==> src/rtl/mdl_dmabusmaster.sv <==
// 68000-style DMA bus master: BR/BG/BGACK arbitration plus word-sized AS/UDS/LDS bus cycles
// driven from the DMA timing stage, with grant and DTACK watchdogs.
module mdl_dmabusmaster #(
  parameter int unsigned AW        = 23,
  parameter int unsigned BG_TMO    = 255,
  parameter int unsigned DTACK_TMO = 63
) (
  input  logic          i_MCLK,
  input  logic          i_SYS_RST,
  input  logic          i_CLK4M_PCEN_n,
  input  logic          i_BR_START_n,
  input  logic          i_DMA_END,
  input  logic          i_WORD_REQ,
  input  logic          i_DMA_WR_ACT_n,
  input  logic          i_ADDR_LD,
  input  logic [AW-1:0] i_ADDR_D,
  input  logic          i_BG_n,
  input  logic          i_AS_n,
  input  logic          i_DTACK_n,
  output logic          o_BR_n,
  output logic          o_BGACK_n,
  output logic          o_AS_n,
  output logic          o_UDS_n,
  output logic          o_LDS_n,
  output logic          o_RW,
  output logic [AW-1:0] o_ADDR,
  output logic          o_DMA_ACT,
  output logic          o_WORD_DONE,
  output logic          o_BUSERR
);

  localparam int unsigned BGW = $clog2(BG_TMO + 1);
  localparam int unsigned DTW = $clog2(DTACK_TMO + 1);

  typedef enum logic [2:0] {
    ST_IDLE,
    ST_REQ,
    ST_OWN,
    ST_AS,
    ST_DS,
    ST_WT,
    ST_END,
    ST_REL
  } state_e;

  state_e         state_q, state_d;
  logic           br_n_q, br_n_d;
  logic           bgack_n_q, bgack_n_d;
  logic           as_n_q, as_n_d;
  logic           ds_n_q, ds_n_d;
  logic           rw_q, rw_d;
  logic           dma_act_q, dma_act_d;
  logic           word_done_q, word_done_d;
  logic           buserr_q, buserr_d;
  logic [AW-1:0]  addr_q, addr_d;
  logic [BGW-1:0] bg_tmr_q, bg_tmr_d;
  logic [DTW-1:0] dt_tmr_q, dt_tmr_d;
  logic           tick;

  assign tick = ~i_CLK4M_PCEN_n;

  // State and output registers; reset overrides the clock enable.
  always_ff @(posedge i_MCLK) begin
    if (i_SYS_RST) begin
      state_q     <= ST_IDLE;
      br_n_q      <= 1'b1;
      bgack_n_q   <= 1'b1;
      as_n_q      <= 1'b1;
      ds_n_q      <= 1'b1;
      rw_q        <= 1'b1;
      dma_act_q   <= 1'b0;
      word_done_q <= 1'b0;
      buserr_q    <= 1'b0;
      addr_q      <= '0;
      bg_tmr_q    <= '0;
      dt_tmr_q    <= '0;
    end else begin
      state_q     <= state_d;
      br_n_q      <= br_n_d;
      bgack_n_q   <= bgack_n_d;
      as_n_q      <= as_n_d;
      ds_n_q      <= ds_n_d;
      rw_q        <= rw_d;
      dma_act_q   <= dma_act_d;
      word_done_q <= word_done_d;
      buserr_q    <= buserr_d;
      addr_q      <= addr_d;
      bg_tmr_q    <= bg_tmr_d;
      dt_tmr_q    <= dt_tmr_d;
    end
  end

  // Next-state and output decode; everything holds between clock-enable ticks.
  always_comb begin
    state_d     = state_q;
    br_n_d      = br_n_q;
    bgack_n_d   = bgack_n_q;
    as_n_d      = as_n_q;
    ds_n_d      = ds_n_q;
    rw_d        = rw_q;
    dma_act_d   = dma_act_q;
    word_done_d = word_done_q;
    buserr_d    = buserr_q;
    addr_d      = addr_q;
    bg_tmr_d    = bg_tmr_q;
    dt_tmr_d    = dt_tmr_q;

    if (tick) begin
      word_done_d = 1'b0;
      unique case (state_q)
        ST_IDLE: begin
          if (i_ADDR_LD) addr_d = i_ADDR_D;
          if (!i_BR_START_n) begin
            state_d  = ST_REQ;
            br_n_d   = 1'b0;
            buserr_d = 1'b0;
            bg_tmr_d = '0;
          end
        end
        ST_REQ: begin
          if (i_ADDR_LD) addr_d = i_ADDR_D;
          // Grant is only taken once the previous master has fully left the bus.
          if (!i_BG_n && i_AS_n && i_DTACK_n) begin
            state_d   = ST_OWN;
            br_n_d    = 1'b1;
            bgack_n_d = 1'b0;
            dma_act_d = 1'b1;
          end else if (i_DMA_END) begin
            state_d = ST_IDLE;
            br_n_d  = 1'b1;
          end else if (bg_tmr_q == BGW'(BG_TMO - 1)) begin
            state_d  = ST_IDLE;
            br_n_d   = 1'b1;
            buserr_d = 1'b1;
          end else begin
            bg_tmr_d = bg_tmr_q + BGW'(1);
          end
        end
        ST_OWN: begin
          if (i_WORD_REQ) begin
            state_d = ST_AS;
          end else if (i_DMA_END) begin
            state_d = ST_REL;
          end
        end
        ST_AS: begin
          state_d  = ST_DS;
          as_n_d   = 1'b0;
          rw_d     = i_DMA_WR_ACT_n;
          dt_tmr_d = '0;
        end
        ST_DS: begin
          state_d = ST_WT;
          ds_n_d  = 1'b0;
        end
        ST_WT: begin
          if (!i_DTACK_n) begin
            state_d = ST_END;
          end else if (dt_tmr_q == DTW'(DTACK_TMO - 1)) begin
            state_d  = ST_REL;
            as_n_d   = 1'b1;
            ds_n_d   = 1'b1;
            rw_d     = 1'b1;
            buserr_d = 1'b1;
          end else begin
            dt_tmr_d = dt_tmr_q + DTW'(1);
          end
        end
        ST_END: begin
          state_d     = ST_OWN;
          as_n_d      = 1'b1;
          ds_n_d      = 1'b1;
          rw_d        = 1'b1;
          word_done_d = 1'b1;
          addr_d      = addr_q + AW'(1);
        end
        ST_REL: begin
          state_d   = ST_IDLE;
          bgack_n_d = 1'b1;
          dma_act_d = 1'b0;
        end
        default: state_d = ST_IDLE;
      endcase
    end
  end

  assign o_BR_n      = br_n_q;
  assign o_BGACK_n   = bgack_n_q;
  assign o_AS_n      = as_n_q;
  assign o_UDS_n     = ds_n_q;
  assign o_LDS_n     = ds_n_q;
  assign o_RW        = rw_q;
  assign o_ADDR      = addr_q;
  assign o_DMA_ACT   = dma_act_q;
  assign o_WORD_DONE = word_done_q;
  assign o_BUSERR    = buserr_q;

  // Bus ownership invariants.
  a_br_bgack_excl : assert property (@(posedge i_MCLK) disable iff (i_SYS_RST) (br_n_q || bgack_n_q));
  a_as_needs_own  : assert property (@(posedge i_MCLK) disable iff (i_SYS_RST) (as_n_q || !bgack_n_q));

endmodule
==> config.mk <==
export PLATFORM = asap7
export DESIGN_NAME = mdl_dmabusmaster
export DESIGN_NICKNAME = d
export VERILOG_FILES = /design/src/rtl/mdl_dmabusmaster.sv
export SDC_FILE = /design/constraint.sdc
export NUM_CORES = 1
export LEC_CHECK = 0
export ABC_AREA = 0
export BUFFER_PORTS_ARGS = -buffer_cell BUFx2_ASAP7_75t_R
export CAP_MARGIN = 20
export CORE_ASPECT_RATIO = 1.2
export CORE_MARGIN = 1
export CORE_UTILIZATION = 53
export CORNER = TC
export CTS_BUF_LIST = BUFx2_ASAP7_75t_R
export CTS_CLUSTER_SIZE = 20
export DETAILED_ROUTE_END_ITERATION = 10
export HOLD_SLACK_MARGIN = 12.0
export PLACE_DENSITY = 0.88
export SLEW_MARGIN = 10
export SYNTH_ARGS = -nofsm -noshare
export SYNTH_HDL_FRONTEND = slang
export SYNTH_SLANG_ARGS = --single-unit
==> constraint.sdc <==
# times in ps, capacitances in fF
create_clock -name i_MCLK -period 280 [get_ports i_MCLK]
set_input_delay 42 -clock i_MCLK [delete_from_list [all_inputs] [get_ports i_MCLK]]
set_output_delay 42 -clock i_MCLK [all_outputs]
set_load 2 [all_outputs]
# [Word-level counts from Yosys, hierarchy flattened]
# Cells that the tools add are included.
[totals] inputBits=34 wordCells=96 register_bits=48 out_inout_bits=32
[classes] mux=37 bitwise_logic=1 add_sub_neg=3 reduce_logical=21 eq_ne=22
[ops] op="$pmux 23 s2" n=1
[ops] op="$mux 8" n=4
[ops] op="$mux 3" n=8
[ops] op="$pmux 3 s8" n=1
[ops] op="$add 23x1->23 const B" n=1
[ops] op="$mux 23" n=1
[ops] op="$ne 2x2->1 const B" n=9
[ops] op="$pmux 8 s2" n=1
[ops] op="$reduce_and 4->1" n=4
[ops] op="$eq 3x3->1 const B" n=4
[ops] op="$mux 6" n=2
[ops] op="$pmux 1 s3" n=4
[ops] op="$pmux 6 s2" n=1
[ops] op="$mux 1" n=11
[ops] op="$reduce_bool 3->1" n=3
[ops] op="$add 8x1->8 const B" n=1
[ops] op="$eq 8x8->1 const B" n=1
[ops] op="$reduce_and 8->1" n=1
[ops] op="$reduce_bool 2->1" n=4
[ops] op="$add 6x1->6 const B" n=1
[ops] op="$eq 3x2->1 const B" n=2
[ops] op="$eq 6x6->1 const B" n=1
[ops] op="$ne 3x3->1 const B" n=2
[ops] op="$pmux 1 s2" n=3
[ops] op="11 further kinds" n=13

# [Longest topological paths before layout]
# Gate-level depths: netlist (run 1).
[logic_depth] depth_word=5 mapped_depth=7 depth_no_buf=5

# [Worst setup path before layout (run 1)]
# No wires, ideal clock.
[synth_timing] kind="reg2reg" start="register addr_q[0], in the netlist o_ADDR[0]" end="register addr_q[21], in the netlist o_ADDR[21]" synth_period_minus_slack_ps=288.6 required_time_ps=262.2 setup_slack_ps=-8.6 path_stages_with_launch=7 arrival_time_ps=270.8 cell_sequence="DFFHQNx1 > OR4x1 > BUFx3 > OR4x1 > OR4x1 > AOI21x1 > OA21x2"
[synth_between] elab_chain_len=2
[synth_lines] element="from (decl)" line="55" text="logic [AW-1:0] addr_q, addr_d;"
[synth_lines] element="from (signal assigned)" line="87" text="addr_q <= addr_d;"
[synth_lines] element="$add 23x1->23" line="175" text="addr_d = addr_q + AW'(1);"
[synth_lines] element="$pmux 23 s2" line="110" text="unique case (state_q)"
# No other way between the ends.
# A chain may end at the register's enable or synchronous reset.

# [Final worst setup path (run 1)]
[layout_timing] start="register addr_q[3], in the netlist o_ADDR[3]" end="register addr_q[22], in the netlist o_ADDR[22]"
# Same word-level chain as after synthesis.

==> metrics.md, run 1 <==
| Metric | Value |
|---|---|
| DRT iter0 DRCs | 92 |
| Share of layout cells above drive strength 1 | 38.4% |
| Unrepaired setup endpoints after global routing | true |
| Width of the die | 10.8 µm |
| Port Buf Inserts | 65 |
| Worst-Margin Slew | 90.5 ps |
| Layout Skew | 8.37 ps |
| Max_slew headroom | 71.7% |
| Final Hold Fails | 0 |
| Post-layout util | 67.2% |
| Reg2reg start | o_ADDR[3]$_SDFFE_PP0P_ |
| Distinct cells, synth | 31 |
| CTS max path bufs | 2 |
| Hold Crit Start | i_ADDR_D[9] |
| # H-tree levels | 2 |
| GR peak layer | M3 |
| Die Y | 12.5 µm |
| DR vias/cell | 7.15 |
| Seq pwr share | 53.2% |
| Placed Cells | 589 |
| CP max FO | 10 |
| Die ar. | 135 µm² |
| HPWL Detailed | 845 µm |
| Post-Syn Instances | 424 |
| Post-synthesis xor/xnor area fraction | 0.653% |
| Core area | 89.8 µm² |
| Fin nets | 567 |
| Hold Crit Class | primary input to register |
| Critical Path Start | o_ADDR[3]$_SDFFE_PP0P_ |
| Post-route minimum period | 280 ps |
| GR Layer Usage M2 | 20.5% |
| Routability cong. | 0.584 |
| Crit. End Element | register |
| Sw Pwr | 126 µW |
| Mapped Avg Cell Area | 0.116 µm² |
| WP data arrival | 328 ps |
| Starting Density | 54.7% |
| Mapped Nets | 458 |
| Setup-failing EPs final | 0 |
| Total number of vias | 4363 |
| M3 usage | 22.6% |
| Main combinational cell family by area after synthesis | simple AND/OR/NAND/NOR gates |
| Residual DRC | 0 |
| Compound-cell area share of the yosys netlist | 30.3% |
| CTS Root Cell | BUFx2 |
| Post-synthesis adder-cell area fraction | 0% |
| Pwr Density | 6730 mW/mm² |
| Non-filler cells, final | 610 |
| Largest net degree at the start of global routing | 30 |
| Final worst setup slack | 0.00269 ps |
| Total congestion overflow | 0 |
| Setup WS pre-CTS | -5.95 ps |
| Max_cap viols | 0 |
| Clock Latency Late Sink | 60 ps |
| Post-Route WL | 1110 µm |
| Sw Ratio | 31.1% |
| Crit path kind | register to register |
| Antenna cells | 0 |
| First drt pass iteration count | 4 |
| Design area | 60.3 µm² |
| Setup crit start kind | register |
| CTS tree | built |
| Vias in the first global route | 4209 |
| Cell row count | 38 |
| Area Overhead vs Synth | 22.8% |
| Simple logic cell fraction of the synthesized area | 31.5% |
| Synth warn | 1 |
| FMAX | 3570 MHz |
| Post-route ant nets | 0 |
| I/O Pins | 66 |
| LEAKAGE | 0.0581 µW |
| Sequential share of the synthesized area | 28.5% |
| Global-route wire length before repair | 1810 µm |
| CTS sink cnt | 48 |
| Clock transition at path regs | 51 ps |
| Max VDD drop | 2.51 mV |
| Synth Flop Type | DFFHQNx1 |
| Gr usage total | 10.1% |
| Slew Limit Fails | 0 |
| Netlist Area Pre-Place | 49.1 µm² |
| Period utilization | 100% |
| Pint | 280 µW |
| Outcome | finished clean |
| CP required | 328 ps |
| M4 usage | 3.07% |
| Tot Pwr | 406 µW |
| Clock power share | 22.9% |
| Flops & latches, synth | 48 |
| Post-DP Area | 58.6 µm² |
| FFs w/ async S/R, synth | 0% |
| Drt wl/cell | 1.83 µm |
| TritonCTS buffer count | 5 |
| Logic pwr share | 23.9% |
-- flip-flops by register name, indices dropped and copies added, names as in the netlist --
name,count
bg_tmr_q,8
dt_tmr_q,6
o_ADDR,23
o_AS_n,1
o_BGACK_n,1
o_BR_n,1
o_BUSERR,1
o_DMA_ACT,1
o_LDS_n,1
o_RW,1
o_WORD_DONE,1
state_q,3
-- area by class of cell --
class | count | area [µm²]
Timing Repair Buffer | 128 | 10.4
Multi-Input combinational cell | 295 | 30.8
Inverter | 55 | 2.41
Tap cell | 76 | 2.22
Sequential cell | 48 | 14.0
Clock inverter | 3 | 0.219
Fill cell | 496 | 29.4
Clock buffer | 5 | 0.365
-- critical path: stages, from the launching register on --
cell and delay [ps]:
DFFHQNx1 63, OR4x1 47, BUFx6f 26, OR4x1 51, BUFx3 28, OR2x2 24, OAI21x1 12, OR3x1 17
-- final timing paths --
check                                           endpoint  slack [ps]  cells past startpoint
worst min register to register  bg_tmr_q[3]$_SDFFE_PP0P_          51                      1
worst max register to register   o_ADDR[22]$_SDFFE_PP0P_       0.003                      7
worst max-delay path             o_ADDR[22]$_SDFFE_PP0P_       0.003                      7
worst min-delay path              o_ADDR[9]$_SDFFE_PP0P_          15                      4
-- layer usage --
layer / up-vias / wire length [µm]
M1: 1732 / -
M2: 2291 / 360
M3: 306 / 598
M4: 34 / 127
M5: 0 / 28
M6: 0 / 0
M7: - / 0
-- logic make-up after synthesis --
kind of cell / Yosys count
buf+inv: 81
flops: 48
xor+xnor: 2
simple gates: 160
compound gates: 133
-- synthesized netlist by cell type (3+ instances only) --
library cell   n  area (µm²)
NAND2x1       23        2.01
AND4x1         4       0.408
INVx1         55        2.41
BUFx2         23        1.68
OR5x1          8       0.933
AO32x1         5       0.583
AO31x2         4       0.933
NAND3x1        4       0.642
OAI21x1       15        1.75
AO21x1        44        3.85
OR4x1         24        2.45
DFFHQNx1      48        14.0
OR2x2         12        1.05
OR3x1         29        2.54
AOI21x1       18        2.10
AND2x2         7       0.612
NOR3x1         5       0.802
OA21x2        29        2.96
NOR2x1        16        1.40
AND5x1         4       0.467
AND3x1        22        1.92
AOI211x1       3       0.525
OA211x2        9        1.05
-- through the flow --
stage | hold slack (ps) | TNS [ps]
finish | 14.5 | 0
global route | 12.6 | -17.9
CTS | 14.0 | 0
detailed placement | 53.2 | -15.5
global placement | 53.0 | -4.67
floorplan | 51.1 | -9.94
-- placed cells by master (no fill, tap or decap), types with 16 or more instances in the layout --
master,instances
AO21x1,44
INVx1,55
OR3x1,27
AND3x1,22
NAND2x1,23
DFFHQNx1,48
AOI21x1,18
BUFx2,75
OA21x2,29
NOR2x1,16
BUFx3,55
OR4x1,24
-- repair_timing --
item | 4_1_cts | 5_1_grt
hold buffers | 4 | 1
gates resized for setup | 2 | 1
endpoints found under the setup margin | 8 | 12
pin swaps | 3 | 4
setup buffers | 2 | 6
endpoints found under the hold margin | 4 | 1
-- power by group through the flow --
stage	sequential, µW	clock, µW	combinational (µW)
global placement	225	0	94.2
global route	216	100	102
detailed placement	225	0	95.4
floorplan	227	0	61.4
finish	216	93.1	97.2
CTS	216	93.2	96.8
Power figures use the tool's default switching activity.
==> run 2, diff against run 1 <==
--- a/config.mk
+++ b/config.mk
@@ -10,13 +10,13 @@
 export CAP_MARGIN = 20
 export CORE_ASPECT_RATIO = 1.2
 export CORE_MARGIN = 1
-export CORE_UTILIZATION = 53
+export CORE_UTILIZATION = 55
 export CORNER = TC
 export CTS_BUF_LIST = BUFx2_ASAP7_75t_R
 export CTS_CLUSTER_SIZE = 20
 export DETAILED_ROUTE_END_ITERATION = 10
 export HOLD_SLACK_MARGIN = 12.0
-export PLACE_DENSITY = 0.88
+export PLACE_DENSITY_LB_ADDON = 0.1
 export SLEW_MARGIN = 10
 export SYNTH_ARGS = -nofsm -noshare
 export SYNTH_HDL_FRONTEND = slang
==> constraint.sdc (replaced) <==
# times in ps, capacitances in fF
create_clock -name i_MCLK -period 330 [get_ports i_MCLK]
set_input_delay 49.5 -clock i_MCLK [delete_from_list [all_inputs] [get_ports i_MCLK]]
set_output_delay 49.5 -clock i_MCLK [all_outputs]
set_load 2 [all_outputs]
==> metrics.md, run 2 (same netlist as run 1, synthesis figures left out) <==
| Metric | Value |
|---|---|
| Outcome | finished clean |
| Layout Skew | 5.17 ps |
| DRT iter0 DRCs | 107 |
| First drt pass iteration count | 4 |
| TritonCTS buffer count | 5 |
| Max VDD drop | 2.18 mV |
| Cell row count | 38 |
| Largest net degree at the start of global routing | 32 |
| Share of layout cells above drive strength 1 | 32.4% |
| Worst-Margin Slew | 98.5 ps |
| CTS Root Cell | BUFx2 |
| Gr usage total | 10.1% |
| Antenna cells | 0 |
| Width of the die | 10.6 µm |
| CP required | 376 ps |
| Crit path kind | register to register |
| Most frequent cells in the layout | BUFx2 (71), INVx1 (55), DFFHQNx1 (48) |
| Die ar. | 131 µm² |
| Period utilization | 93.9% |
| Post-CTS Resized | 0 |
| Area Overhead vs Synth | 14.6% |
| Total number of vias | 4070 |
| Commonest non-fill, non-tap cell in the layout | BUFx2 |
| Clock Latency Late Sink | 58 ps |
| Crit. End Element | register |
| Post-route minimum period | 310 ps |
| Unrepaired setup endpoints after global routing | false |
| Post-layout util | 63.9% |
| WP data arrival | 356 ps |
| Total congestion overflow | 0 |
| # H-tree levels | 2 |
| Die Y | 12.4 µm |
| Global-route wire length before repair | 1740 µm |
| Core area | 88.1 µm² |
| Cts hold-fix bufs | 0 |
| Max_slew headroom | 69.2% |
| LEAKAGE | 0.0498 µW |
| Starting Density | 55.8% |
| Max reg flops | 23 |
| Pwr Density | 5960 mW/mm² |
| Post-route ant nets | 0 |
| Post-CTS Setup Bufs | 0 |
| I/O Pins | 66 |
| HPWL Detailed | 784 µm |
| Clock transition at path regs | 44 ps |
| CTS tree | built |
| CP max FO | 15 |
| Residual DRC | 0 |
| FMAX | 3230 MHz |
| Final Hold Fails | 0 |
| Slew Limit Fails | 0 |
| CTS max path bufs | 2 |
| Post-Route WL | 1050 µm |
| Tot Pwr | 336 µW |
| Port Buf Inserts | 65 |
| Vias in the first global route | 3889 |
| Fin nets | 523 |
| Setup-failing EPs final | 0 |
| Max_cap viols | 0 |
| DR vias/cell | 7.19 |
| Drt wl/cell | 1.85 µm |
| Setup crit start kind | register |
| CTS sink cnt | 48 |
| Placed Cells | 558 |
| Accumulated negative setup slack | 0 ps |
| Routability cong. | 0.571 |
| Non-filler cells, final | 566 |
| Hold Crit Class | primary input to register |
run 2: changes by cell type in the layout (fill, tap and decap cells not counted), sizes merged:
cell	delta
BUF	-43
INV	-1
run 2: worst max-delay path, stage by stage, from the launching register on:
cell      delay (ps)
DFFHQNx1          77
NAND2x1           30
OR3x1             53
NAND2x1           48
BUFx6f            37
AND2x2            26
AO32x1            24
run 2: area by class of cell:
class                      count  area [µm²]
fill                         541        31.8
multi-input combinational    295        30.7
sequential                    48        14.0
clock inverter                 2       0.131
timing repair buffer          84        6.46
clock buffer                   6       0.437
inverter                      55        2.41
tap                           76        2.22
run 2: final timing paths:
check	start	slack (ps)	cells past startpoint	endpoint
setup / recovery	state_q[1]$_SDFFE_PP0P_	20	6	o_ADDR[11]$_SDFFE_PP0P_
hold / removal	i_ADDR_D[16]	15	3	o_ADDR[16]$_SDFFE_PP0P_
setup reg to reg	state_q[1]$_SDFFE_PP0P_	20	6	o_ADDR[11]$_SDFFE_PP0P_
hold reg to reg	bg_tmr_q[3]$_SDFFE_PP0P_	52	1	bg_tmr_q[3]$_SDFFE_PP0P_
run 2: routing by layer:
metal / wire length, µm / GRT usage (%) / vias up
M6: 0 / 0 / 0
M3: 541 / 22.1 / 222
M5: 28 / 2.57 / 0
M4: 93 / 3.25 / 37
M1: - / - / 1644
M2: 382 / 20.7 / 2167
M7: 0 / 0 / -
run 2: power breakdown:
| group | total (µW) | leakage [µW] | switching [µW] | internal (µW) |
|---|---|---|---|---|
| clock network | 77.5 | 0.000537 | 56.9 | 20.6 |
| logic | 72.9 | 0.0387 | 38.5 | 34.3 |
| registers | 185 | 0.0106 | 6.92 | 179 |
| total | 336 | 0.0498 | 102 | 233 |
run 2: through the flow:
stage	worst slack (ps)	area, µm²	hold WS, ps
after floorplan	41.4	49.1	51.1
after global placement	33.1	55.8	52.8
after detailed placement	23.2	55.8	53.6
after CTS	17.4	56.3	14.2
after global routing	0.551	56.3	14.3
final	20.2	56.3	14.8
==> run 3, diff against run 2 <==
==> constraint.sdc (replaced) <==
# times in ps, capacitances in fF
create_clock -name i_MCLK -period 380 [get_ports i_MCLK]
set_input_delay 57 -clock i_MCLK [delete_from_list [all_inputs] [get_ports i_MCLK]]
set_output_delay 57 -clock i_MCLK [all_outputs]
set_load 2 [all_outputs]
==> metrics.md, run 3 (same netlist as run 1, synthesis figures left out) <==
| Metric | Value |
|---|---|
| Outcome | finished clean |
| First drt pass iteration count | 5 |
| Max_cap viols | 0 |
| Area Overhead vs Synth | 12.9% |
| Most frequent cells in the layout | BUFx2 (70), INVx1 (55), DFFHQNx1 (48) |
| Post-layout util | 63.0% |
| Antenna cells | 0 |
| Cell row count | 38 |
| Final Hold Fails | 0 |
| Setup-failing EPs final | 0 |
| HPWL Detailed | 763 µm |
| Reg2reg start | state_q[2]$_SDFFE_PP0P_ |
| Final hold slack | 24.6 ps |
| Crit path kind | register to register |
| Post-Route WL | 1020 µm |
| Total congestion overflow | 0 |
| Port Buf Inserts | 65 |
| Width of the die | 10.6 µm |
| Pwr Density | 5190 mW/mm² |
| Max VDD drop | 2.15 mV |
| Clock power share | 22.9% |
| CTS Root Cell | BUFx2 |
| Commonest non-fill, non-tap cell in the layout | BUFx2 |
| Layout Skew | 6.96 ps |
| TritonCTS buffer count | 5 |
| Global-route wire length before repair | 1700 µm |
| Die ar. | 131 µm² |
| Hold Crit Start | i_ADDR_D[16] |
| Total number of vias | 3993 |
| CP required | 427 ps |
| Worst-Margin Slew | 127 ps |
| GR peak layer | M3 |
| Fillcell total | 560 |
| Clock Latency Late Sink | 59 ps |
| Sw Ratio | 30.9% |
| CTS max path bufs | 2 |
| Final worst setup slack | 43.9 ps |
| FMAX | 2980 MHz |
| Setup WS pre-CTS | 49.2 ps |
| Share of layout cells above drive strength 1 | 31.0% |
| Setup crit start kind | register |
| Gr usage total | 9.83% |
| Vias in the first global route | 3763 |
| Slew Limit Fails | 0 |
| Hold path depth | 3 |
| CTS sink cnt | 48 |
| Post-route minimum period | 336 ps |
| Die Y | 12.4 µm |
| LEAKAGE | 0.0484 µW |
| Accumulated negative setup slack | 0 ps |
| Starting Density | 55.8% |
| Register-to-register setup slack | 44 ps |
| DR vias/cell | 7.18 |
| Routability cong. | 0.579 |
| M3 usage | 21.0% |
| Residual DRC | 0 |
| Period utilization | 88.4% |
| Post-CTS Setup Bufs | 0 |
| Logic pwr share | 20.9% |
| Post-CTS Resized | 0 |
| Fin nets | 514 |
| Unrepaired setup endpoints after global routing | false |
| Worst-case reg-to-reg path depth | 6 |
| Max reg flops | 23 |
| Critical Path Start | state_q[2]$_SDFFE_PP0P_ |
| M4 usage | 3.25% |
| Hold Crit Class | primary input to register |
| Core area | 88.1 µm² |
| WP data arrival | 383 ps |
| Clock transition at path regs | 46 ps |
| DRT iter0 DRCs | 106 |
| Cts hold-fix bufs | 0 |
| Post-route ant nets | 0 |
| Pint | 199 µW |
| GR Layer Usage M2 | 20.9% |
| Largest net degree at the start of global routing | 33 |
| # H-tree levels | 2 |
| Max_slew headroom | 60.4% |
| Drt wl/cell | 1.83 µm |
| Seq pwr share | 56.2% |
| Sw Pwr | 89.1 µW |
| Crit. End Element | register |
| CP max FO | 32 |
| CTS tree | built |
| I/O Pins | 66 |
run 3: layer usage:
| metal | up-vias | wire [µm] | part of all wire [%] |
|---|---|---|---|
| M1 | 1625 | - | - |
| M2 | 2109 | 375 | 37 |
| M3 | 224 | 520 | 51 |
| M4 | 35 | 97 | 9.5 |
| M5 | 0 | 28 | 2.7 |
| M6 | 0 | 0 | 0 |
| M7 | - | 0 | 0 |
run 3: worst max-delay path: stages (launching register included):
cell and delay (ps):
DFFHQNx1 92, NAND2x1 41, BUFx3 63, NOR3x1 41, AND3x1 31, NAND3x1 23
AND3x1 28
run 3: path summary, 6_finish.rpt:
kind / endpoint
max: bg_tmr_q[2]$_SDFFE_PP0P_
min: o_ADDR[16]$_SDFFE_PP0P_
max reg2reg: bg_tmr_q[2]$_SDFFE_PP0P_
min reg2reg: o_DMA_ACT$_SDFFE_PP0P_
run 3: metrics by stage:
stage          std cells  cell area [µm²]  power (µW)
2_1_floorplan        424             49.1         212
3_3_place_gp         549             55.0         229
3_5_place_dp         549             55.0         229
4_1_cts              556             55.5         289
5_1_grt              556             55.5         298
6_report             556             55.5         288
run 3: power by group through the flow:
stage               combinational (µW)  sequential, µW  clock, µW
global route                      63.4             163       71.6
CTS                               60.4             162       67.1
finish                            60.2             162       65.9
floorplan                         45.2             167          0
global placement                  60.0             169          0
detailed placement                60.2             169          0
run 3: layout make-up:
cell class                 count  area, µm²  area share [%]
clock inverter                 2      0.146           0.263
clock buffer                   5      0.365           0.657
inverter                      55       2.41            4.34
sequential                    48       14.0            25.2
multi-input combinational    295       30.7            55.3
tap                           76       2.22            3.99
timing repair buffer          75       5.67            10.2
